`config.mk`:
```
export PLATFORM = ihp-sg13g2
export DESIGN_NAME = quotient_bcd_converter
export DESIGN_NICKNAME = d
export VERILOG_FILES = /design/src/rtl/divider_pkg.sv /design/src/rtl/bcd_digit_adjust.sv /design/src/rtl/quotient_bcd_converter.sv
export SDC_FILE = /design/constraint.sdc
export NUM_CORES = 1
export LEC_CHECK = 0
export ABC_AREA = 1
export BUFFER_PORTS_ARGS = -buffer_cell sg13g2_buf_4
export CAP_MARGIN = 30
export CORE_ASPECT_RATIO = 1.2
export CORE_MARGIN = 20
export CORE_UTILIZATION = 62
export CTS_CLUSTER_SIZE = 8
export DETAILED_ROUTE_END_ITERATION = 8
export GPL_TIMING_DRIVEN = 0
export PLACE_DENSITY = 0.91
export SYNTH_ARGS = -nofsm -noshare
export SYNTH_HDL_FRONTEND = slang
export SYNTH_SLANG_ARGS = --single-unit
export TNS_END_PERCENT = 50
```
`constraint.sdc`:
```
create_clock -name clk -period 2.28 [get_ports clk]
set_input_delay 0 -clock clk [delete_from_list [all_inputs] [get_ports clk]]
set_output_delay 0 -clock clk [all_outputs]
set_load 0.02 [all_outputs]
```
`src/rtl/divider_pkg.sv`:
```
// Shared types and constants for the quotient-to-BCD converter.
// Seven-segment patterns are active-low {g,f,e,d,c,b,a}.
package divider_pkg;

  localparam int unsigned WORD_LENGTH_DEFAULT = 16;

  typedef enum logic [1:0] {
    IDLE,
    SHIFT,
    DONE
  } state_t;

  localparam logic [6:0] SEG_0 = 7'b1000000;
  localparam logic [6:0] SEG_1 = 7'b1111001;
  localparam logic [6:0] SEG_2 = 7'b0100100;
  localparam logic [6:0] SEG_3 = 7'b0110000;
  localparam logic [6:0] SEG_4 = 7'b0011001;
  localparam logic [6:0] SEG_5 = 7'b0010010;
  localparam logic [6:0] SEG_6 = 7'b0000010;
  localparam logic [6:0] SEG_7 = 7'b1111000;
  localparam logic [6:0] SEG_8 = 7'b0000000;
  localparam logic [6:0] SEG_9 = 7'b0010000;
  localparam logic [6:0] SEG_BLANK = 7'b1111111;

  function automatic logic [6:0] seg_encode(input logic [3:0] digit);
    logic [6:0] pat;
    case (digit)
      4'd0:    pat = SEG_0;
      4'd1:    pat = SEG_1;
      4'd2:    pat = SEG_2;
      4'd3:    pat = SEG_3;
      4'd4:    pat = SEG_4;
      4'd5:    pat = SEG_5;
      4'd6:    pat = SEG_6;
      4'd7:    pat = SEG_7;
      4'd8:    pat = SEG_8;
      4'd9:    pat = SEG_9;
      default: pat = SEG_BLANK;
    endcase
    return pat;
  endfunction

endpackage

```
`src/rtl/bcd_digit_adjust.sv`:
```
// Double-dabble digit correction: add 3 to a BCD digit of 5 or more.
module bcd_digit_adjust (
  input  logic [3:0] i_digit,
  output logic [3:0] o_digit
);

  always_comb begin
    o_digit = (i_digit >= 4'd5) ? (i_digit + 4'd3) : i_digit;
  end

endmodule

```
`src/rtl/quotient_bcd_converter.sv`:
```
// Sequential double-dabble binary-to-BCD converter, one bit per clock.
// Optional macro BCD_SEVEN_SEG_EN adds a registered active-low seven-segment output.
module quotient_bcd_converter
  import divider_pkg::*;
#(
  parameter int unsigned WORD_LENGTH = WORD_LENGTH_DEFAULT,
  parameter int unsigned DIGITS      = 5
) (
  input  logic                     clk,
  input  logic                     reset,
  input  logic                     start,
  input  logic [WORD_LENGTH-1:0]   data_in,
  output logic                     ready,
  output logic                     done,
  output logic [4*DIGITS-1:0]      bcd
`ifdef BCD_SEVEN_SEG_EN
  ,
  output logic [7*DIGITS-1:0]      seg
`endif
);

  localparam int unsigned CW = $clog2(WORD_LENGTH + 1);

  state_t                 r_state;
  logic [CW-1:0]          r_count;
  logic [WORD_LENGTH-1:0] r_shift;
  logic [4*DIGITS-1:0]    r_scratch;
  logic [4*DIGITS-1:0]    w_adj;
  logic [4*DIGITS-1:0]    w_shifted;

  for (genvar g = 0; g < DIGITS; g++) begin : g_adj
    bcd_digit_adjust u_adj (
      .i_digit(r_scratch[4*g +: 4]),
      .o_digit(w_adj[4*g +: 4])
    );
  end

  // Scratch after correction, with the next binary MSB shifted in at the bottom.
  always_comb begin
    w_shifted = (w_adj << 1) | {{(4*DIGITS-1){1'b0}}, r_shift[WORD_LENGTH-1]};
  end

`ifdef BCD_SEVEN_SEG_EN
  logic [7*DIGITS-1:0] w_seg_next;

  always_comb begin
    w_seg_next = '0;
    for (int unsigned i = 0; i < DIGITS; i++) begin
      w_seg_next[7*i +: 7] = seg_encode(w_shifted[4*i +: 4]);
    end
  end
`endif

  always_ff @(posedge clk) begin
    if (!reset) begin
      r_state   <= IDLE;
      r_count   <= '0;
      r_shift   <= '0;
      r_scratch <= '0;
      ready     <= 1'b1;
      done      <= 1'b0;
      bcd       <= '0;
`ifdef BCD_SEVEN_SEG_EN
      for (int unsigned i = 0; i < DIGITS; i++) begin
        seg[7*i +: 7] <= SEG_0;
      end
`endif
    end else begin
      case (r_state)
        IDLE: begin
          done <= 1'b0;
          if (start) begin
            r_shift   <= data_in;
            r_scratch <= '0;
            r_count   <= CW'(WORD_LENGTH);
            ready     <= 1'b0;
            r_state   <= SHIFT;
          end
        end
        SHIFT: begin
          r_scratch <= w_shifted;
          r_shift   <= r_shift << 1;
          r_count   <= r_count - 1'b1;
          if (r_count == CW'(1)) begin
            bcd     <= w_shifted;
`ifdef BCD_SEVEN_SEG_EN
            seg     <= w_seg_next;
`endif
            r_state <= DONE;
          end
        end
        DONE: begin
          done    <= 1'b1;
          ready   <= 1'b1;
          r_state <= IDLE;
        end
        default: r_state <= IDLE;
      endcase
    end
  end

endmodule

```
# [After elaboration in Yosys (flattened, before gate mapping)]
# Index checks and enable logic that the tools add are counted.
[totals] regBits=65 inputBits=19 word_cells=48
[op_classes] addsub=6 magnitude_cmp=5 n_eq_ne=5 muxes=17 bitwise_logic=1 n_reduce_logical=7
[ops] op="20-bit one-hot mux with 2 select lines" count=1
[ops] op="16-bit one-hot mux with 2 select lines" count=1
[ops] op="4-bit by 3-bit >= comparator with 1-bit output (second input constant)" count=5
[ops] op="20-bit 2-to-1 mux" count=1
[ops] op="20-bit by 1-bit bitwise OR with 20-bit output" count=1
[ops] op="4-bit by 2-bit adder with 4-bit output (second input constant)" count=4
[ops] op="16-bit 2-to-1 mux" count=1
[ops] op="4-bit 2-to-1 mux" count=4
[ops] op="5-bit one-hot mux with 2 select lines" count=1
[ops] op="2-bit AND reduction" count=4
[ops] op="5-bit by 1-bit equality test with 1-bit output (second input constant)" count=1
[ops] op="5-bit 2-to-1 mux" count=1
[ops] op="5-bit by 1-bit subtractor with 5-bit output (second input constant)" count=1
[ops] op="2-bit 2-to-1 mux" count=2
[ops] op="2-bit != test (second input constant)" count=2
[ops] op="1-bit one-hot mux with 2 select lines" count=2
[ops] op="2-bit one-hot mux with 2 select lines" count=1
[ops] op="2-bit nonzero test" count=2
[ops] op="3-bit by 2-bit adder with 3-bit output (second input constant)" count=1
[ops] op="3-bit 2-to-1 mux" count=1
[ops] op="2-bit by 1-bit equality test with 1-bit output (second input constant)" count=1
[ops] op="2-bit equality test (second input constant)" count=1
[ops] op="2-bit zero test" count=1
[ops] op="1-bit 2-to-1 mux" count=1

# [Depth between registers and ports, before layout]
# Gate-level depths: netlist of the first run.
[logic_depth] depth_word=4 depth_mapped=9 depth_no_buf=9

# [Cells and area by module]
# From an unflattened synthesis of the first run, not the netlist that was laid out.
[unflattened] cells_unflattened=404 hier_area_um2=6071.9
[by_module_without_submodules] mod="quotient_bcd_converter" instances=1 cells_each=334 area_per_inst_um2=5400.6 seq_area_each_um2=3184.3
[by_module_without_submodules] mod="bcd_digit_adjust" instances=5 cells_each=14 area_per_inst_um2=134.3 seq_area_each_um2=0.0

# [Worst setup path before layout of the first run]
# OpenSTA, ideal clock, no wires.
[synth_path] path_type="reg2reg" from="register r_state[0]" to="register r_scratch[10]" t_arrival_ns=0.784 path_slack_ns=1.370 path_stages_with_launch=10 path_cell_list="dfrbpq_1 > inv_1 > nor2_2 > inv_2 > nand2_1 > inv_1 > buf_2 > buf_4 > nand2_1 > a21oi_1"
[synth_via] elab_chain_len=3
[synth_rtl] item="start, declared" line="quotient_bcd_converter.sv:24" text="state_t r_state;"
[synth_rtl] item="start signal, assigned" line="quotient_bcd_converter.sv:56" text="r_state <= IDLE;"
[synth_rtl] item="start signal, assigned" line="quotient_bcd_converter.sv:77" text="r_state <= SHIFT;"
[synth_rtl] item="start signal, assigned" line="quotient_bcd_converter.sv:89" text="r_state <= DONE;"
[synth_rtl] item="2-bit by 1-bit equality test with 1-bit output / 2-bit zero test (equally long branches)" line="quotient_bcd_converter.sv:69" text="case (r_state)"
[synth_rtl] item="2-bit nonzero test (no source line) / 2-bit != test (equally long branches)"
[synth_rtl] item="2-bit AND reduction (no source line)"
[synth_rtl] item="end signal, assigned" line="quotient_bcd_converter.sv:81" text="r_scratch <= w_shifted;"
[synth_rtl] item="end, declared" line="quotient_bcd_converter.sv:27" text="logic [4*DIGITS-1:0] r_scratch;"
# Several ways; a longest one is shown, not always the timed one.
# A chain may end at the register's enable or synchronous reset.

# [Worst setup path in the final report of the first run]
[layout_path] from="register r_state[0]" to="register r_scratch[11]"
# The elaborated chain is that of the path after synthesis.

==> metrics.txt, run 1 <==
Initial Util 64.1%; Final Worst Setup Slack 787 ps; Flop pwr share 60.1%; clk slew on worst S/H paths 30 ps; global-route wire length before repair 19.4 mm; n_diodes 0; post-CTS setup buffer count 0; Max Slew Vio Count 0; clock skew 4.91 ps; arrival time at the worst endpoint 1690 ps; placer congestion estimate 0.503; post-synthesis xor/xnor area fraction 2.03%; gr ovfl total 0; Vias 2986; layout cell share with drive strength beyond 1 12.2%; CP max FO 8; Clk pwr share 33.3%; Comb pwr share 6.7%; clk sinks 65; std cell rows 27; Design Area, Final 0.00763 mm^2; fillers 319; RSZ-0062 raised after global routing false; routed len/inst 22.2 um; Final ANT Viol Nets 0; CTS tree built; DRC 0; vias per cell 5.46; compound-gate portion of the synthesized area 13.5%; DR iter-0 viols 260; type of the worst setup path register to register; list of most frequent post-synthesis cells nand2_1, dfrbpq_1, inv_1, nor2_1, a21oi_1; flip-flop and latch area 0.00318 mm^2; HP Class input pin to register; synth top area cells dfrbpq_1, nand2_1, nor2_1; top_reg_cell synth dfrbpq_1; worst skew pair latency 330 ps; multi-input gate area in the final layout 0.00208 mm^2; Simple-Gate Fraction of Synth Area 21.0%; n_taps 0; DP HPWL 8.93 mm; Leak Pwr 136 nW; clock root buffer buf_4; Longest Clk Path Bufs 2; Synth cell types 22; main combinational cell family by area after synthesis simple AND/OR/NAND/NOR gates; DRT Metal2 WL 6.68 mm; switching share of power 17.1%; mapped cell area 0.00571 mm^2; max-fanout violation count 1; post-cts repair resize count 0; Port Buf Inserts 39; All-Layer GR Usage 9.53%; most frequent cell after synthesis nand2_1; register area share after synthesis 55.8%; crit-path leading delay family buffers and inverters; drt pass-1 iters 5; min Tclk post-route 1490 ps; violated checks fanout limit; Hold Buf Count CTS 17; max-cap viol count 0; highest clock rate 0.670 GHz; CTS H-tree lvls 4; WL Metal4 1.13 mm; Metal3 Wirelength 4.32 mm; dpl cells 498; TNS Setup 0 ps; worst path cell trace inv_1 > nor2_2 > inv_2 > nand2_1 > inv_1 > buf_2 > buf_1 > buf_4 > buf_1 > nand2_1 > a21oi_1; crit share post-route 65.5%; placed inst area 0.00688 mm^2; CP endpoint kind register; data required time of the worst path 2480 ps; post-synthesis sequential element count 65; Area Overhead vs Synth 33.6%; overall power after layout 2.66 mW; initial antenna violation count 0; outcome finished, violations left; Chip Width 128 um; io pins 41; CP max-delay cell dfrbpq_1; CP bufs+invs 7; Post-Syn Instances 376; vias in the first global route 2949; multiplexer share of the synthesized area 0%; Core ar. 0.00892 mm^2; final wirelength 12.1 mm; crit path launch type register; die height 145 um; internal power 2.20 mW; Hold Vio Cnt, Final 0; Max transition margin 91.6%; NetSw 0.455 mW; worst-margin pin slew 211 ps; PD cells 348 mW/mm^2; post-synth top area cell dfrbpq_1; Num CTS Buffers 17; largest net degree at the start of global routing 17; # setup viols final 0; CP peak stage delay 200 ps; area share of the largest cell type after synthesis 55.8%; peak supply drop 6.48 mV; Final Non-Filler Cells 547; YS warnings 1; nets@finish 553; Die Area 0.0185 mm^2; Place WS 820 ps; syn_area_per_cell 15.2 um^2
power groups by stage:
| stage | Sequential, mW | Combinational [mW] | Clock, mW |
|---|---|---|---|
| after floorplan | 1.61 | 0.0871 | 0 |
| after global placement | 1.61 | 0.136 | 0 |
| after detailed placement | 1.61 | 0.151 | 0 |
| after CTS | 1.60 | 0.170 | 0.899 |
| after global routing | 1.60 | 0.194 | 0.958 |
| final | 1.60 | 0.177 | 0.884 |
worst paths after layout:
path | start | to | slack, ps | depth (start not counted)
max | r_state[0] | r_scratch[11] | 790 | 11
min | start | r_count[4] | 70 | 6
max reg2reg | r_state[0] | r_scratch[11] | 790 | 11
min reg2reg | bcd[13] | bcd[13] | 300 | 2
routing by layer:
metal   share of wire, %  GRT usage (%)  vias up
Metal1                 -              -     1530
Metal2                55           27.2     1302
Metal3                36           11.5      154
Metal4               9.3           1.24        0
Metal5                 0              0        -
sequential cells by signal, indices dropped and copies added, names as in the netlist:
name / count
bcd: 20
done: 1
r_count: 5
r_scratch: 20
r_shift: 16
r_state: 2
ready: 1
layout make-up:
| class | instances | area share [%] |
|---|---|---|
| tie cells | 65 | 6.18 |
| clock buffers | 17 | 5.14 |
| repair buffers | 75 | 12.9 |
| multi-input cells | 240 | 27.3 |
| clock inverters | 15 | 1.07 |
| flip-flops and latches | 65 | 41.7 |
| inverters | 51 | 3.69 |
| plain buffers | 19 | 2.02 |
placed cells by master (no fill, tap or decap), types with 5 or more instances in the layout:
cell           netlist  routed
nand2_1             78      78
dfrbpq_1            65      65
tiehi                1      65
inv_1               49      64
nor2_1              46      46
buf_4                1      41
a21oi_1             34      34
buf_1               13      32
o21ai_1             24      24
nand3_1             19      19
dlygate4sd3_1        0      17
buf_8                0      16
a221oi_1            13      13
xnor2_1              8       8
buf_2                5       5
a22oi_1              5       5
nand2b_1             5       5
cell families after synthesis:
| logic type | Yosys count |
|---|---|
| simple gates | 156 |
| compound gates | 76 |
| buf+inv | 70 |
| flops | 65 |
| xor+xnor | 8 |
| other cells | 1 |
worst reg2reg max path: cells and delay by family (launching register included):
family / cells / stage delay (ps)
flip-flops: 1 / 200
AND/OR/NAND/NOR: 3 / 240
AO/OA/AOI/OAI: 1 / 90
buffers and inverters: 7 / 820
metrics by stage:
| stage | util, % | hold slack [ps] |
|---|---|---|
| floorplan | - | 138 |
| global placement | 75.6 | 208 |
| detailed placement | 77.2 | 226 |
| CTS | 85.6 | 53.3 |
| global route | 85.6 | 66.9 |
| finish | 85.6 | 70.0 |
(Power assumes the default switching activity.)
==> run 2: changes to the inputs <==
- ABC_AREA: 1 -> 0
- CORE_UTILIZATION: 62 -> 58
- PLACE_DENSITY: 0.91 -> 0.85
- clock period: 2.28 -> 1.51 ns (I/O delays scaled with it)
==> metrics.txt, run 2 <==
clk sinks 65; HP Start start; type of the worst setup path register to register; Max transition margin 89.4%; min Tclk post-route 1420 ps; final wirelength 13.2 mm; post-synthesis sequential element count 65; clock root buffer buf_4; HP Class input pin to register; Synth cell types 27; initial antenna violation count 0; n_taps 0; placer congestion estimate 0.511; layout cell share with drive strength beyond 1 16.5%; Chip Width 134 um; worst skew pair latency 340 ps; Leak Pwr 190 nW; PD cells 504 mW/mm^2; Worst R2R Setup Slack 90 ps; synth top area cells dfrbpq_1, nor2_1, o21ai_1; std cell rows 29; multi-input gate area in the final layout 0.00268 mm^2; syn_area_per_cell 16.2 um^2; violated checks fanout limit; outcome finished, violations left; capturing point of the worst reg2reg path bcd[17]; mapped cell area 0.00617 mm^2; Longest Clk Path Bufs 2; nets@finish 569; top_reg_cell synth dfrbpq_1; CTS H-tree lvls 4; CP bufs+invs 8; crit-path leading delay family buffers and inverters; RR Startpoint r_state[1]; Area Overhead vs Synth 33.2%; Worst Setup SP r_state[1]; post-synth top area cell dfrbpq_1; top flop regs bcd x20, r_scratch x20, r_shift x16; data required time of the worst path 1730 ps; Critical Path End bcd[17]; Final ANT Viol Nets 0; peak supply drop 4.45 mV; clk slew on worst S/H paths 30 ps; All-Layer GR Usage 9.26%; clock skew 4.53 ps; crit path launch type register; CP endpoint kind register; most frequent cells in the layout nor2_1, dfrbpq_1, tiehi; io pins 41; vias in the first global route 3166; Levels on crit path 12; highest clock rate 0.703 GHz; Die Area 0.0205 mm^2; CP max FO 8; DP HPWL 9.81 mm; register area share after synthesis 51.6%; max-cap viol count 0; Place WS -376 ps; routed len/inst 23.5 um; DRC 0; global-route wire length before repair 20.7 mm; Post-Syn Instances 382; fillers 416; Worst R2R Path Depth 12; Port Buf Inserts 39; worst path cell trace buf_8 > buf_4 > nand2b_1 > buf_4 > buf_4 > nor4_2 > buf_8 > buf_1 > buf_8 > buf_2 > nor2b_2 > nor3_2; Vias 3315; DR iter-0 viols 237; Max Slew Vio Count 0; largest net degree at the start of global routing 17; CP max-delay cell dfrbpq_1; n_diodes 0; arrival time at the worst endpoint 1640 ps; worst hold slack 91.0 ps; Num CTS Buffers 17; flip-flop and latch area 0.00318 mm^2; CTS tree built; vias per cell 5.89; Hold Vio Cnt, Final 0; Core ar. 0.0103 mm^2; CP peak stage delay 180 ps; YS warnings 1; area share of the largest cell type after synthesis 51.6%; most frequent cell after synthesis nor2_1; crit share post-route 94.2%; list of most frequent post-synthesis cells nor2_1, dfrbpq_1, o21ai_1, a21oi_1, a22oi_1; Final Worst Setup Slack 87.7 ps; Initial Util 60.1%; drt pass-1 iters 4; worst-margin pin slew 265 ps; # setup viols final 0; die height 153 um; commonest non-fill, non-tap cell in the layout nor2_1; RSZ-0062 raised after global routing false; gr ovfl total 0; max-fanout violation count 1
-- run 2: cell types whose count changed after synthesis, moves of 17 or more --
| cell | delta |
|---|---|
| nand2_1 | -67 |
| inv_1 | -45 |
| o21ai_1 | +20 |
| a22oi_1 | +19 |
| nand2b_1 | +17 |
| nor2_1 | +23 |
-- run 2: logic make-up after synthesis --
logic type,synth area share (%)
AO/OA/AOI/OAI,16.5
multiplexers,1.76
flip-flops,51.6
other,0.118
AND/OR/NAND/NOR,24.2
XOR/XNOR,0.941
buffers and inverters,4.85
-- run 2: cell type report --
| class | count | share of cell area [%] |
|---|---|---|
| clock buffer | 17 | 4.77 |
| multi-input combinational | 287 | 32.6 |
| inverter | 4 | 0.265 |
| timing repair buffer | 85 | 13.5 |
| sequential | 65 | 38.8 |
| buffer | 25 | 3.38 |
| clock inverter | 15 | 0.994 |
| tie | 65 | 5.74 |
-- run 2: stage by stage --
stage               utilization (%)  instances  total power [mW]  TNS, ps  area, um^2
floorplan                         -        446              2.65        0        6640
global placement               70.2        485              2.74        0        7200
detailed placement             72.0        511              2.77    -5660        7390
CTS                            80.0        563              4.15        0        8210
global route                   80.1        563              4.28        0        8220
finish                         80.1        563              4.14        0        8220
-- run 2: worst min path at each step --
stage,cells after the start,slack [ps],endpoint
3_5_place_dp,3,190,bcd[11]
2_1_floorplan,0,200,done
4_1_cts,5,90,r_count[3]
3_3_place_gp,1,250,bcd[10]
5_1_grt,5,90,r_count[3]
6_report,5,90,r_count[3]
-- run 2: per-layer routing --
metal | routed length [um] | track usage [%]
Metal2 | 7440 | 27.0
Metal3 | 4910 | 11.6
Metal4 | 854 | 0.250
Metal5 | 0 | 0
-- run 2: worst reg2reg max path: cells and delay by family, from the launching register on --
family        cells  stage delay (ps)
simple gates      4              390
flops             1              180
buf+inv           8              730
-- run 2: timing repair --
action                                  in CTS  in global routing
hold buffers                                18                  0
pin swaps                                    1                  1
endpoints found under the setup margin      20                 14
hold endpoints to repair                    19                  0
resized for setup                            8                  2
setup buffers                                2                  0
-- run 2: report_power, final --
group,internal [mW],switching [mW]
Sequential,2.41,0.0382
Combinational,0.159,0.185
Clock,0.828,0.521
Total,3.40,0.745
==> run 3: changes to the inputs <==
- REMOVE_ABC_BUFFERS: not set -> 1
- SLEW_MARGIN: not set -> 20
==> metrics.txt, run 3 (synthesis gave the netlist of run 2 again) <==
PD cells 509 mW/mm^2; CTS tree built; vias in the first global route 3058; crit share post-route 94.2%; n_diodes 0; clk sinks 65; drt pass-1 iters 4; min Tclk post-route 1420 ps; HP Start data_in[9]; Vias 3140; clock skew 4.07 ps; overall power after layout 4.11 mW; initial antenna violation count 0; Area Overhead vs Synth 30.9%; CP max FO 8; TNS Setup 0 ps; CP peak stage delay 220 ps; placer congestion estimate 0.503; outcome finished, violations left; Port Buf Inserts 40; # setup viols final 0; DRC 0; fillers 433; All-Layer GR Usage 8.15%; Initial Util 60.1%; clock root buffer buf_4; crit path launch type register; vias per cell 5.68; worst-margin pin slew 278 ps; Worst Setup SP r_state[1]; routed len/inst 21.5 um; io pins 41; final wirelength 11.9 mm; Die Area 0.0205 mm^2; std cell rows 29; CP endpoint kind register; Num CTS Buffers 17; CTS H-tree lvls 4; top flop regs bcd x20, r_scratch x20, r_shift x16; gr ovfl total 0; Core ar. 0.0103 mm^2; clk slew on worst S/H paths 30 ps; RSZ-0062 raised after global routing false; Max transition margin 88.9%; max-fanout violation count 1; global-route wire length before repair 18.9 mm; peak supply drop 4.45 mV; Max Slew Vio Count 0; type of the worst setup path register to register; worst skew pair latency 330 ps; largest net degree at the start of global routing 17; die height 153 um; Hold Vio Cnt, Final 0; highest clock rate 0.703 GHz; data required time of the worst path 1710 ps; arrival time at the worst endpoint 1630 ps; n_taps 0; Final ANT Viol Nets 0; CP max-delay cell dfrbpq_1; commonest non-fill, non-tap cell in the layout nor2_1; RR Startpoint r_state[1]; worst path cell trace buf_4 > buf_4 > inv_1 > buf_1 > o21ai_1 > buf_2 > buf_2 > a22oi_1 > nor2_1; flip-flop and latch area 0.00318 mm^2; violated checks fanout limit; DR iter-0 viols 253; multi-input gate area in the final layout 0.00268 mm^2; layout cell share with drive strength beyond 1 16.6%; HP Class input pin to register; Chip Width 134 um; nets@finish 559; max-cap viol count 0; most frequent cells in the layout nor2_1, dfrbpq_1, tiehi; Leak Pwr 197 nW; DP HPWL 8.84 mm; Longest Clk Path Bufs 2
## run 3: worst paths after layout
check / to / slack, ps / cells after the start
setup reg to reg: r_scratch[3] / 90 / 9
setup / recovery: r_scratch[3] / 90 / 9
hold reg to reg: bcd[5] / 310 / 2
hold / removal: r_shift[9] / 40 / 5
## run 3: per-layer routing
metal	wire length, um	share of wire [%]	global-route usage (%)
Metal5	0	0	0
Metal4	492	4.1	0.136
Metal3	4750	40	11.3
Metal2	6650	56	22.5
## run 3: final cells by class
type                            count  share of cell area (%)
Clock buffer                       17                    4.85
Clock inverter                     15                    1.01
Inverter                            4                   0.270
Multi-Input combinational cell    287                    33.2
Sequential cell                    65                    39.4
Tie cell                           65                    5.84
Timing Repair Buffer              100                    15.4
## run 3: what timing repair did
item / CTS / global route
resized for setup: 14 / 9
endpoints found under the setup margin: 40 / 34
hold buffers: 16 / 0
setup buffers: 2 / 0
hold endpoints to repair: 16 / 0
pin swaps: 0 / 1
## run 3: through the flow
step	utilization [%]	area, um^2	worst slack (ps)	instances	hold WS (ps)
after detailed placement	70.7	7250	-529	504	251
final	78.7	8080	88.1	553	38.4
after global placement	67.6	6940	-1730	461	246
after global routing	78.7	8080	23.1	553	44.8
after CTS	78.5	8050	12.6	554	22.6
after floorplan	-	6360	-870	421	80.7
## run 3: worst max-delay path: cells and delay by family, from the launching register on
| kind | cells | cell delay (ps) |
|---|---|---|
| buffers and inverters | 6 | 800 |
| DFF | 1 | 220 |
| AOI/OAI and AO/OA | 2 | 190 |
| and+or+nand+nor | 1 | 80 |
## run 3: power breakdown
part	total (mW)	internal (mW)	switching, mW
Sequential	2.45	2.41	0.0376
Clock	1.33	0.827	0.506
Combinational	0.327	0.150	0.177
